--- config.mk ---
export PLATFORM = asap7
export DESIGN_NAME = uart_tx_arbiter
export DESIGN_NICKNAME = d
export VERILOG_FILES = /design/src/rtl/uart_tx_arbiter.sv
export SDC_FILE = /design/constraint.sdc
export NUM_CORES = 1
export LEC_CHECK = 0
export CORE_MARGIN = 3
export CORE_UTILIZATION = 65
export CORNER = BC
export DETAILED_ROUTE_END_ITERATION = 10
export DONT_BUFFER_PORTS = 1
export GPL_TIMING_DRIVEN = 0
export PLACE_DENSITY_LB_ADDON = 0.25
export SLEW_MARGIN = 20
export SYNTH_ARGS = -nofsm -noshare
export SYNTH_HDL_FRONTEND = slang
export SYNTH_SLANG_ARGS = --single-unit
--- constraint.sdc ---
# times in ps, capacitances in fF
create_clock -name i_clk -period 640 [get_ports i_clk]
set_input_delay 128 -clock i_clk [delete_from_list [all_inputs] [get_ports i_clk]]
set_output_delay 128 -clock i_clk [all_outputs]
set_load 2 [all_outputs]
--- src/rtl/uart_tx_arbiter.sv ---
// Round-robin arbiter sharing one UART transmitter between NUM_REQ byte streams.
// A grant is held for a whole message and force-released on a byte cap or stall timeout.
module uart_tx_arbiter #(
    parameter int NUM_REQ   = 4,
    parameter int MAX_BURST = 64,
    parameter int TIMEOUT   = 1024
) (
    input  logic                   i_clk,
    input  logic                   i_rst,
    input  logic [NUM_REQ-1:0]     i_req_valid,
    input  logic [8*NUM_REQ-1:0]   i_req_data,
    input  logic [NUM_REQ-1:0]     i_req_last,
    output logic [NUM_REQ-1:0]     o_req_ready,
    output logic [NUM_REQ-1:0]     o_grant,
    output logic                   o_busy,
    output logic [7:0]             o_tx_data,
    output logic                   o_tx_valid,
    input  logic                   i_tx_ready,
    output logic                   o_dbg_state
);

    localparam int IW = $clog2(NUM_REQ);
    localparam int BW = (MAX_BURST == 0) ? 1 : $clog2(MAX_BURST + 1);
    localparam int TW = (TIMEOUT == 0) ? 1 : $clog2(TIMEOUT + 1);
    localparam logic [BW-1:0] BURST_LAST = BW'((MAX_BURST == 0) ? 0 : MAX_BURST - 1);
    localparam logic [TW-1:0] TO_LAST    = TW'((TIMEOUT == 0) ? 0 : TIMEOUT - 1);

    typedef enum logic {IDLE = 1'b0, LOCKED = 1'b1} state_t;

    state_t          r_state;
    logic [IW-1:0]   r_owner;
    logic [IW-1:0]   r_last_owner;
    logic [BW-1:0]   r_burst_cnt;
    logic [TW-1:0]   r_to_cnt;

    logic            w_locked;
    logic            w_own_valid;
    logic            w_own_last;
    logic [7:0]      w_own_data;
    logic            w_xfer;
    logic            w_burst_hit;
    logic            w_to_hit;
    logic            w_release;
    logic            w_found;
    logic [IW-1:0]   w_next_owner;
    int              w_idx;

    // Search starts just after the previous owner so every requester gets a turn.
    always_comb begin
        w_found      = 1'b0;
        w_next_owner = r_last_owner;
        w_idx        = 0;
        for (int i = 1; i <= NUM_REQ; i++) begin
            w_idx = (int'(r_last_owner) + i) % NUM_REQ;
            if (!w_found && i_req_valid[w_idx[IW-1:0]]) begin
                w_found      = 1'b1;
                w_next_owner = w_idx[IW-1:0];
            end
        end
    end

    assign w_locked    = (r_state == LOCKED);
    assign w_own_valid = i_req_valid[r_owner];
    assign w_own_last  = i_req_last[r_owner];
    assign w_own_data  = i_req_data[{r_owner, 3'b000} +: 8];

    // Handshake: a byte moves when the owner's valid and the transmitter's ready are both
    // high on a clock edge; the owner's ready mirrors i_tx_ready, and nothing moves in IDLE.
    assign w_xfer      = w_locked && w_own_valid && i_tx_ready;
    assign w_burst_hit = (MAX_BURST != 0) && w_xfer && (r_burst_cnt == BURST_LAST);
    assign w_to_hit    = (TIMEOUT != 0) && w_locked && !w_own_valid && (r_to_cnt == TO_LAST);
    assign w_release   = (w_xfer && w_own_last) || w_burst_hit || w_to_hit;

    always_comb begin
        o_grant     = '0;
        o_req_ready = '0;
        if (w_locked) begin
            o_grant[r_owner]     = 1'b1;
            o_req_ready[r_owner] = i_tx_ready;
        end
        o_tx_valid = w_locked && w_own_valid;
        o_tx_data  = o_tx_valid ? w_own_data : 8'h00;
    end

    assign o_busy      = w_locked;
    assign o_dbg_state = r_state;

    always_ff @(posedge i_clk) begin
        if (i_rst) begin
            r_state      <= IDLE;
            r_owner      <= '0;
            r_last_owner <= IW'(NUM_REQ - 1);
            r_burst_cnt  <= '0;
            r_to_cnt     <= '0;
        end else if (r_state == IDLE) begin
            r_burst_cnt <= '0;
            r_to_cnt    <= '0;
            if (w_found) begin
                r_owner <= w_next_owner;
                r_state <= LOCKED;
            end
        end else begin
            if (w_release) begin
                r_state      <= IDLE;
                r_last_owner <= r_owner;
                r_burst_cnt  <= '0;
                r_to_cnt     <= '0;
            end else if (w_xfer) begin
                if (MAX_BURST != 0) r_burst_cnt <= r_burst_cnt + 1'b1;
                r_to_cnt <= '0;
            end else if (!w_own_valid && (TIMEOUT != 0)) begin
                r_to_cnt <= r_to_cnt + 1'b1;
            end
        end
    end

    a_grant_onehot: assert property (@(posedge i_clk) disable iff (i_rst) $onehot0(o_grant));
    a_ready_in_grant: assert property (@(posedge i_clk) disable iff (i_rst) (o_req_ready & ~o_grant) == '0);
    a_valid_busy: assert property (@(posedge i_clk) disable iff (i_rst) o_tx_valid |-> o_busy);

endmodule

* Word-level counts from Yosys, hierarchy flattened
Cells that the tools add are included.
** Word-level totals
- Bits in registers :: 23
- Input port bits :: 43
- Output and inout port bits :: 19
- Word-level logic and storage cells :: 70
** Cells by class
- Add/subtract/negate cells :: 6
- Order comparisons :: 6
- Equal/unequal tests :: 2
- Shift-type cells :: 1
- Mux-type cells :: 28
- Bitwise logic cells :: 2
- Reduce and logical (&&, ||, !) cells :: 20
** Operators with widths (count)
- $shiftx A32 B6 Y8 :: 1
- $lt A2 B3 Y1 const B :: 5
- $mux W1 :: 14
- $bmux W1 S2 :: 6
- $add A11 B1 Y11 const B :: 1
- $eq A11 B10 Y1 const B :: 1
- $logic_and A1 B1 Y1 :: 10
- $mux W2 :: 4
- $mux W4 :: 2
- $mux W8 :: 1
- $add A7 B1 Y7 const B :: 1
- $eq A7 B6 Y1 const B :: 1
- $add A2 B1 Y2 const B :: 2
- $add A2 B2 Y2 const B :: 2
- $and A4 B4 Y4 :: 1
- $logic_not A1 Y1 :: 4
- $reduce_and A2 Y1 :: 2
- $reduce_or A4 Y1 :: 1
- $reduce_or A3 Y1 :: 1
- $demux W1 S2 :: 1
- $ge A2 B1 Y1 const B :: 1
- $logic_or A1 B1 Y1 :: 2
- $not A1 Y1 :: 1

* Logic depth before layout (Yosys ltp)
Gate-level depths: netlist (run 1).
- Word-level depth :: 15
- Depth in mapped cells :: 8
- Depth with buffers taken out :: 6

* Least setup slack after synthesis (run 1)
OpenSTA, ideal clock, no wires.
- Path kind :: input-to-output
- Start point :: input port i_req_valid[2]
- End point :: output port o_tx_data[0]
- Arrival time :: 237.2 ps
- Slack :: 274.8 ps
- Stages on the path :: 5
- Path buffers :: 0
- Cell sequence :: INVx1 OA211x2 NOR2x1 AND2x2 OA211x2
** On the way
- Word-level cells in the longest chain between the ends :: 4
** RTL lines
- start, declared :: RTL line 10 : input logic [NUM_REQ-1:0] i_req_valid,
- $bmux W1 S2 :: RTL line 63 : assign w_own_valid = i_req_valid[r_owner];
- $mux W1 (not written as such) :: RTL line 63
- $logic_and A1 B1 Y1 :: RTL line 81 : o_tx_valid = w_locked && w_own_valid;
- named net o_tx_valid :: RTL line 17 : output logic o_tx_valid,
- $mux W8 :: RTL line 82 : o_tx_data = o_tx_valid ? w_own_data : 8'h00;
- end, declared :: RTL line 16 : output logic [7:0] o_tx_data,
The timed path passes the listed nets, and every way through them passes these cells. The select of a mux whose other input is x is not followed.

* Worst setup path in the final report (run 1)
- Start point :: input port i_req_valid[2]
- End point :: output port o_tx_data[3]
Same word-level chain as after synthesis.

==> flow_metrics.py, run 1 <==
metrics = {
    "clock_tree": {
        "clkLatencyLatePin_ps": 35,
        "cts_setup_buffers": 0,
        "htree_levels": 1,
        "clkTransAtPathRegs_ps": 27,
        "cts_buffers": 3,
        "clockBufferDepth": 2,
        "cts_root_buf": "BUFx2",
        "ctsHoldBuffers": 0,
        "cts_tree": "built",
        "clock-sinks": 23,
        "cts_resized": 0,
    },
    "placement": {
        "dpl_worst_slack_ps": 262,
        "hpwl_um": 532,
        "placed_cells": 255,
        "port_buffers": 0,
        "gp_congestion": 0.509,
    },
    "floorplan": {
        "core_sq_um": 34.6,
        "dieArea_sq_um": 148,
        "rows": 21,
        "die_height_um": 12.2,
        "initial_utilization_pct": 71.2,
        "fp.dieW_um": 12.2,
        "ioPinCount": 62,
    },
    "setup_path": {
        "critPathBufInv": 1,
        "cp-start-kind": "input pin",
        "crit_fanout": 9,
        "cp_top_family": "compound AO/OA/AOI/OAI gates",
        "path_cells": "INVx1 > OA211x2 > NOR2x1 > AND2x2 > OA211x2",
        "cp_data_required_time_ps": 512,
        "slowest_stage": "OA211x2",
        "crit_path_end_kind": "output pin",
        "crit_type": "input pin to output pin",
        "crit_arrival_ps": 252,
        "cpMostUsedCell": "OA211x2",
        "slowest_delay_ps": 35,
    },
    "pwr": {
        "leakagePower_nw": 17.4,
        "power_mw": 0.147,
        "p_switching_mw": 0.0505,
        "p_int_mw": 0.0965,
        "ir_worst_vdd_mv": 1.64,
        "p_seq_share_pct": 40.2,
        "share_comb_of_total_power_pct": 43.3,
        "pwr_density_cell_nw_per_um2": 5620,
        "clkPwrFrac_pct": 16.5,
        "switching_share_pct": 34.3,
    },
    "layout": {
        "diodes": 0,
        "nNetsFinal": 261,
        "drive_gt1_share_pct": 40.6,
        "layout.cells.non_filler": 259,
        "area_delta_synth_final_pct": 6.16,
    },
    "sta": {
        "clock.fmax_ghz": 2.63,
        "hold_ws_ps": 46.8,
        "maxSlewViolCount": 0,
        "period_minus_slack_ps": 380,
        "finalSetupTns_ps": 0,
        "finalCritPeriodShare_pct": 59.3,
        "final_hold_viol_count": 0,
        "relSlewSlack_pct": 78.9,
        "finClkSkew_ps": 3.12,
        "grt_setup_unrepaired": "no",
        "setup_viol": 0,
        "tightestPinTransition_ps": 67.4,
        "finalWorstSetupSlack_ps": 260,
    },
    "min_path": {
        "hold_path.class": "flop to flop",
    },
    "route": {
        "drtAntennaViolNets": 0,
        "m2_length_um": 154,
        "drtIter0Drc": 94,
        "routed_wl_um": 607,
        "firstDrtPassIters": 4,
        "post-route-drc-count": 0,
        "via_per_inst": 7.29,
        "wl_m3_um": 286,
        "vias": 1888,
        "wl_per_cell_um": 2.34,
        "dr_wl_m4_um": 87,
    },
    "grt": {
        "grt_pass1_wl_um": 912,
        "globalRouteTotalUtil_pct": 4.79,
        "grt_pass1_vias": 1816,
        "grt_start_max_net_pins": 13,
        "grt_overflow_total": 0,
    },
    "outcome": {
        "status": "finished, final reports clean",
    },
    "synth": {
        "synth.avg_cell_area_sq_um": 0.116,
        "synthCells": 213,
        "synthDistinctLibCells": 31,
        "seq_area_frac_synth_pct": 27.2,
        "synth_nets": 256,
        "synth_warnings": 1,
        "synth-seq-cells": 23,
        "synthesis.area_sq_um": 24.6,
    },
    "job": {
        "drv_cap": 0,
    },
}
==> Yosys cell counts <==
master	n	share of area (%)
XOR2x2	5	3.3
BUFx2	11	3.3
OR3x1	7	2.5
AO21x1	25	8.9
AOI22x1	1	0.59
OA211x2	15	7.1
OR4x1	6	2.5
AO32x1	1	0.47
NAND2x1	10	3.6
NOR2x1	3	1.1
DFFHQNx1	23	27
BUFx6f	2	1.2
OR5x1	2	0.95
AOI21x1	3	1.4
OAI22x1	1	0.59
AO221x1	1	0.59
AOI211x1	2	1.4
OAI21x1	4	1.9
AND4x1	3	1.2
INVx1	21	3.7
AND2x2	29	10
INVx4	1	0.36
XNOR2x2	3	2.0
AND3x2	4	1.7
OR2x2	11	3.9
OA21x2	1	0.41
AND3x1	14	5.0
NAND3x1	1	0.65
NAND3x2	1	1.2
XNOR2x1	1	0.71
AND4x2	1	0.47
==> power groups by stage <==
stage                     combinational [mW]  sequential, mW  clock, mW
final                                 0.0636          0.0591     0.0243
after global routing                  0.0661          0.0592     0.0266
after CTS                             0.0637          0.0591     0.0248
after detailed placement              0.0636          0.0614          0
after global placement                0.0626          0.0612          0
after floorplan                       0.0579          0.0612          0
==> logic make-up (layout without fill, tap and decap cells) <==
family / count (synthesis) / count (layout) / share of synthesized area, %
compound gates: 54 / 54 / 23.4
flops: 23 / 23 / 27.2
xor+xnor: 9 / 9 / 5.92
simple gates: 92 / 92 / 34.9
buf+inv: 35 / 39 / 8.53
==> per-stage QoR <==
stage | utilization [%] | cell area (sq um)
6_report | 75.6 | 26.1
5_1_grt | 75.6 | 26.1
2_1_floorplan | - | 24.6
3_5_place_dp | 74.7 | 25.9
3_3_place_gp | 74.7 | 25.9
4_1_cts | 75.6 | 26.1
==> final cells by class <==
class / count / area, sq um
buffer: 13 / 1.09
clock buffer: 4 / 0.292
fill: 195 / 8.46
inverter: 22 / 1.01
multi-input combinational: 155 / 15.8
sequential: 23 / 6.71
tap: 42 / 1.22
==> cells in the final DEF, fill, tap and decap left out, types with 2 or more instances in the layout <==
master    count
AND2x2       29
AND3x1       14
AND3x2        4
AND4x1        3
AO21x1       25
AOI211x1      2
AOI21x1       3
BUFx2        15
BUFx6f        2
DFFHQNx1     23
INVx1        21
NAND2x1      10
NOR2x1        3
OA211x2      15
OAI21x1       4
OR2x2        11
OR3x1         7
OR4x1         6
OR5x1         2
XNOR2x2       3
XOR2x2        5
==> routing by layer <==
| layer | global-route usage, % | part of all wire [%] | vias to the layer above |
|---|---|---|---|
| M1 | - | - | 739 |
| M6 | 0 | 0 | 0 |
| M5 | 3.50 | 13 | 0 |
| M2 | 6.98 | 25 | 959 |
| M7 | 0 | 0 | - |
| M4 | 3.63 | 14 | 47 |
| M3 | 9.63 | 47 | 143 |
==> worst paths after layout <==
check / start / end / slack (ps) / cells after the start
min: r_burst_cnt[2]$_SDFFE_PP0P_ / r_burst_cnt[2]$_SDFFE_PP0P_ / 47 / 2
max: i_req_valid[2] / o_tx_data[3] / 260 / 5
min reg2reg: r_burst_cnt[2]$_SDFFE_PP0P_ / r_burst_cnt[2]$_SDFFE_PP0P_ / 47 / 2
max reg2reg: r_owner[1]$_SDFFE_PP0P_ / r_burst_cnt[1]$_SDFFE_PP0P_ / 406 / 7
==> worst reg2reg max path: cells and delay by family, from the launching register on <==
| kind | cells | stage delay [ps] |
|---|---|---|
| AO/OA/AOI/OAI | 3 | 54 |
| buffers and inverters | 2 | 56 |
| flip-flops | 1 | 53 |
| AND/OR/NAND/NOR | 2 | 64 |
==> flip-flops by register name (all words and copies together), names as in the netlist <==
register and flops:
o_busy 1, r_burst_cnt 7, r_last_owner 2, r_owner 2, r_to_cnt 11
(Power assumes the default switching activity.)
==> inputs of run 2 (changes only) <==
--- a/config.mk
+++ b/config.mk
@@ -6,7 +6,7 @@
 export NUM_CORES = 1
 export LEC_CHECK = 0
 export CORE_MARGIN = 3
-export CORE_UTILIZATION = 65
+export CORE_UTILIZATION = 63
 export CORNER = BC
 export DETAILED_ROUTE_END_ITERATION = 10
 export DONT_BUFFER_PORTS = 1
==> constraint.sdc (replaced) <==
# times in ps, capacitances in fF
create_clock -name i_clk -period 350 [get_ports i_clk]
set_input_delay 70 -clock i_clk [delete_from_list [all_inputs] [get_ports i_clk]]
set_output_delay 70 -clock i_clk [all_outputs]
set_load 2 [all_outputs]
==> run 2 against run 1 <==
Compared with the run above:
- sequential power grew 83%
- global-route usage is essentially flat
- die area grew 1.6%
- register-to-register slack lost 290 ps
- routed wire length grew 0.33%
- worst hold slack lost 20 ps
- setup slack lost 210 ps
- via count shrank 1.1%
==> flow_metrics.py, run 2 (synthesized netlist as in run 1, its figures left out) <==
metrics = {
    "clock_tree": {
        "clock-sinks": 23,
        "clockBufferDepth": 2,
        "cts_tree": "built",
        "cts_buffers": 3,
        "clkLatencyLatePin_ps": 35,
        "htree_levels": 1,
        "cts_resized": 0,
        "ctsHoldBuffers": 0,
        "cts_setup_buffers": 0,
        "cts_root_buf": "BUFx2",
        "clkTransAtPathRegs_ps": 28,
    },
    "sta": {
        "finClkSkew_ps": 3.08,
        "clock.fmax_ghz": 3.34,
        "relSlewSlack_pct": 80.3,
        "grt_setup_unrepaired": "no",
        "final_hold_viol_count": 0,
        "tightestPinTransition_ps": 63.2,
        "maxSlewViolCount": 0,
        "period_minus_slack_ps": 299,
        "setup_viol": 0,
        "finalSetupTns_ps": 0,
        "finalCritPeriodShare_pct": 85.5,
    },
    "pwr": {
        "leakagePower_nw": 17.4,
        "pwr_density_cell_nw_per_um2": 10300,
        "power_mw": 0.270,
        "ir_worst_vdd_mv": 2.90,
    },
    "route": {
        "vias": 1868,
        "wl_m3_um": 298,
        "firstDrtPassIters": 2,
        "routed_wl_um": 609,
        "via_per_inst": 7.16,
        "dr_wl_m4_um": 88,
        "wl_per_cell_um": 2.33,
        "drtIter0Drc": 103,
        "m2_length_um": 151,
        "drtAntennaViolNets": 0,
        "post-route-drc-count": 0,
    },
    "setup_path": {
        "crit_arrival_ps": 229,
        "cp_data_required_time_ps": 280,
        "crit_fanout": 10,
        "crit_type": "flop to output pin",
        "cpMostUsedCell": "BUFx2",
        "crit_path_end_kind": "output pin",
        "path_cells": "BUFx2 > BUFx2 > BUFx2 > AND2x2 > AO21x1 > OA211x2",
        "slowest_delay_ps": 52,
        "cp-start-kind": "flop",
        "slowest_stage": "DFFHQNx1",
        "cp_top_family": "buffers and inverters",
        "critPathBufInv": 3,
    },
    "job": {
        "drv_cap": 0,
    },
    "placement": {
        "port_buffers": 0,
        "placed_cell_area_sq_um": 25.9,
        "hpwl_um": 528,
        "gp_congestion": 0.520,
    },
    "floorplan": {
        "fp.dieW_um": 12.3,
        "die_height_um": 12.3,
        "initial_utilization_pct": 66.8,
        "ioPinCount": 62,
        "rows": 22,
        "dieArea_sq_um": 150,
        "core_sq_um": 36.9,
    },
    "layout": {
        "largest_register_ff_count": 11,
        "regMostFlops": "r_to_cnt",
        "layout_common_cells": "AND2x2, AO21x1, DFFHQNx1",
        "final_cell_area_sq_um": 26.2,
        "nNetsFinal": 261,
        "diodes": 0,
        "final_common_cell": "AND2x2",
        "drive_gt1_share_pct": 40.6,
        "reg_top3": "r_to_cnt x11, r_burst_cnt x7",
        "area_delta_synth_final_pct": 6.39,
    },
    "grt": {
        "globalRouteTotalUtil_pct": 4.79,
        "grt_overflow_total": 0,
        "grt_pass1_vias": 1847,
        "grt_pass1_wl_um": 917,
        "grt_start_max_net_pins": 13,
    },
    "outcome": {
        "status": "finished, final reports clean",
    },
    "min_path": {
        "hold_path.class": "input pin to flop",
    },
}
## run 2: layer usage
metal	GRT usage [%]	vias up	share of wire [%]
M2	6.65	960	25
M3	9.96	124	49
M6	0	0	0
M5	3.11	0	11
M1	-	738	-
M4	3.88	46	14
M7	0	-	0
## run 2: area by class of cell
class                   count  area, sq um
fillers                   218         10.7
flip-flops and latches     23         6.71
clock buffers               4        0.292
multi-input cells         155         15.8
inverters                  22         1.01
plain buffers              13         1.09
well taps                  44         1.28
## run 2: per-stage QoR
| step | hold WS [ps] | setup WS, ps | instances | utilization (%) |
|---|---|---|---|---|
| 2_1_floorplan | 44.8 | 101 | 213 | - |
| 3_3_place_gp | 45.7 | 89.0 | 257 | 70.2 |
| 3_5_place_dp | 46.3 | 87.7 | 257 | 70.2 |
| 4_1_cts | 26.6 | 51.3 | 261 | 71.0 |
| 5_1_grt | 25.3 | 43.0 | 261 | 71.0 |
| 6_report | 26.8 | 50.7 | 261 | 71.0 |
## run 2: final timing paths
| kind | from | endpoint | slack (ps) | cells past startpoint |
|---|---|---|---|---|
| max reg2reg | r_owner[1]$_SDFFE_PP0P_ | r_burst_cnt[2]$_SDFFE_PP0P_ | 116 | 7 |
| min | i_rst | r_owner[1]$_SDFFE_PP0P_ | 27 | 1 |
| min reg2reg | r_burst_cnt[2]$_SDFFE_PP0P_ | r_burst_cnt[2]$_SDFFE_PP0P_ | 48 | 2 |
| max | r_owner[1]$_SDFFE_PP0P_ | o_tx_data[5] | 51 | 6 |
## run 2: power breakdown
part / leakage, nW / switching (mW) / internal [mW]
Combinational: 13.6 / 0.0608 / 0.0562
Clock: 0.174 / 0.0293 / 0.0154
Sequential: 3.70 / 0.00306 / 0.105
==> inputs of run 3 (changes only) <==
--- a/config.mk
+++ b/config.mk
@@ -5,13 +5,14 @@
 export SDC_FILE = /design/constraint.sdc
 export NUM_CORES = 1
 export LEC_CHECK = 0
-export CORE_MARGIN = 3
 export CORE_UTILIZATION = 63
 export CORNER = BC
 export DETAILED_ROUTE_END_ITERATION = 10
 export DONT_BUFFER_PORTS = 1
 export GPL_TIMING_DRIVEN = 0
+export MAX_ROUTING_LAYER = M5
 export PLACE_DENSITY_LB_ADDON = 0.25
+export SKIP_CTS_REPAIR_TIMING = 1
 export SLEW_MARGIN = 20
 export SYNTH_ARGS = -nofsm -noshare
 export SYNTH_HDL_FRONTEND = slang
==> run 3 against run 2 <==
Compared with the run above:
- count of clock-buffer cells in the layout did not move
- total power fell by 0.62%
- non-clock buffer count did not move
- via count fell by 1.9%
- largest cell class unchanged
- cell count did not move
- final area did not move
- maximum frequency rose by 1.2%
- core utilization did not move
- clock power barely moved
- worst hold slack improved by 0.54 ps
- register-to-register slack improved by 4 ps
- setup slack improved by 3.7 ps
- critical endpoint is now o_tx_data[6]
==> flow_metrics.py, run 3 (synthesized netlist as in run 1, its figures left out) <==
metrics = {
    "outcome": {
        "status": "finished, final reports clean",
    },
    "layout": {
        "fin_util_pct": 71.0,
        "final_common_cell": "AND2x2",
        "largest_register_ff_count": 11,
        "nNetsFinal": 261,
        "area_delta_synth_final_pct": 6.39,
        "drive_gt1_share_pct": 40.6,
        "regMostFlops": "r_to_cnt",
        "reg_top3": "r_to_cnt x11, r_burst_cnt x7",
        "diodes": 0,
        "layout_common_cells": "AND2x2, AO21x1, DFFHQNx1",
    },
    "setup_path": {
        "crit_type": "flop to output pin",
        "cp_num_cells": 6,
        "crit_path_end_kind": "output pin",
        "path_cells": "BUFx2 > BUFx2 > BUFx2 > AND2x2 > AO21x1 > OA211x2",
        "cp_data_required_time_ps": 280,
        "cp-start-kind": "flop",
        "r2r-end": "r_burst_cnt[2]$_SDFFE_PP0P_",
        "slowest_stage": "DFFHQNx1",
        "rr_startpoint": "r_owner[1]$_SDFFE_PP0P_",
        "ff2ff_path_depth": 7,
        "crit_arrival_ps": 226,
        "cpMostUsedCell": "BUFx2",
        "critPathBufInv": 3,
        "slowest_delay_ps": 51,
        "r2r_slack_ps": 120,
        "crit_fanout": 10,
        "cp_top_family": "buffers and inverters",
    },
    "floorplan": {
        "rows": 22,
        "initial_utilization_pct": 66.8,
        "fp.dieW_um": 8.25,
        "core_sq_um": 36.9,
        "dieArea_sq_um": 68.1,
        "ioPinCount": 62,
        "die_height_um": 8.25,
    },
    "clock_tree": {
        "cts_buffers": 3,
        "cts_root_buf": "BUFx2",
        "clockBufferDepth": 2,
        "htree_levels": 1,
        "clkLatencyLatePin_ps": 35,
        "clkTransAtPathRegs_ps": 26,
        "clock-sinks": 23,
        "cts_tree": "built",
    },
    "pwr": {
        "ir_worst_vdd_mv": 3.16,
        "power_mw": 0.268,
        "leakagePower_nw": 17.4,
        "pwr_density_cell_nw_per_um2": 10200,
    },
    "sta": {
        "setup_viol": 0,
        "period_minus_slack_ps": 296,
        "tightestPinTransition_ps": 63.8,
        "finalCritPeriodShare_pct": 84.5,
        "grt_setup_unrepaired": "no",
        "finalSetupTns_ps": 0,
        "hold_ws_ps": 27.3,
        "final_hold_viol_count": 0,
        "finClkSkew_ps": 3.40,
        "relSlewSlack_pct": 80.1,
        "maxSlewViolCount": 0,
        "clock.fmax_ghz": 3.38,
    },
    "grt": {
        "grt_pass1_vias": 1768,
        "grt_overflow_total": 0,
        "grt_start_max_net_pins": 13,
        "grt_pass1_wl_um": 744,
        "globalRouteTotalUtil_pct": 11.0,
    },
    "route": {
        "drtAntennaViolNets": 0,
        "via_per_inst": 7.02,
        "drtIter0Drc": 53,
        "routed_wl_um": 454,
        "vias": 1832,
        "post-route-drc-count": 0,
        "wl_per_cell_um": 1.74,
        "firstDrtPassIters": 4,
    },
    "job": {
        "drv_cap": 0,
    },
    "min_path": {
        "min_path_cells": 1,
        "hold_path_end": "r_owner[1]$_SDFFE_PP0P_",
        "hold_path.class": "input pin to flop",
        "min-delay-start": "i_rst",
    },
    "placement": {
        "hpwl_um": 383,
        "gp_congestion": 0.604,
        "port_buffers": 0,
    },
}
-- run 3: cell counts in the layout (fill, tap and decap cells not counted) --
Identical to the previous run, type by type.
-- run 3: per-layer routing --
layer / track usage (%) / vias to the layer above / routed length (um) / part of all wire [%]
M1: - / 739 / - / -
M7: - / - / 0 / 0
M5: 5.28 / 0 / 47 / 10
M3: 15.6 / 139 / 204 / 45
M2: 17.5 / 910 / 165 / 36
M6: - / 0 / 0 / 0
M4: 3.01 / 44 / 36 / 7.9
-- run 3: stage by stage --
| stage | setup WS [ps] | area [sq um] | instances |
|---|---|---|---|
| 6_report | 54.4 | 26.2 | 261 |
| 3_3_place_gp | 90.9 | 25.9 | 257 |
| 5_1_grt | 46.9 | 26.2 | 261 |
| 4_1_cts | 56.0 | 26.2 | 261 |
| 2_1_floorplan | 101 | 24.6 | 213 |
| 3_5_place_dp | 88.7 | 25.9 | 257 |
-- run 3: worst max-delay path by stage --
| stage | startpoint | end | slack, ps |
|---|---|---|---|
| after floorplan | i_req_valid[2] | o_tx_data[0] | 101 |
| after global placement | i_req_valid[2] | o_tx_data[4] | 91 |
| after detailed placement | i_req_valid[2] | o_tx_data[2] | 89 |
| after CTS | r_owner[1]$_SDFFE_PP0P_ | o_tx_data[6] | 56 |
| after global routing | r_owner[1]$_SDFFE_PP0P_ | o_tx_data[6] | 47 |
| final | r_owner[1]$_SDFFE_PP0P_ | o_tx_data[6] | 54 |
-- run 3: report_power, final --
group	total (mW)	switching [mW]	internal [mW]
sequential	0.108	0.00310	0.105
clock	0.0446	0.0292	0.0154
combinational	0.115	0.0591	0.0562
total	0.268	0.0915	0.176
-- run 3: cell type report --
| class | instances | area [sq um] |
|---|---|---|
| plain buffers | 13 | 1.09 |
| clock buffers | 4 | 0.292 |
| fillers | 178 | 10.7 |
| inverters | 22 | 1.01 |
| multi-input cells | 155 | 15.8 |
| flip-flops and latches | 23 | 6.71 |
| well taps | 44 | 1.28 |
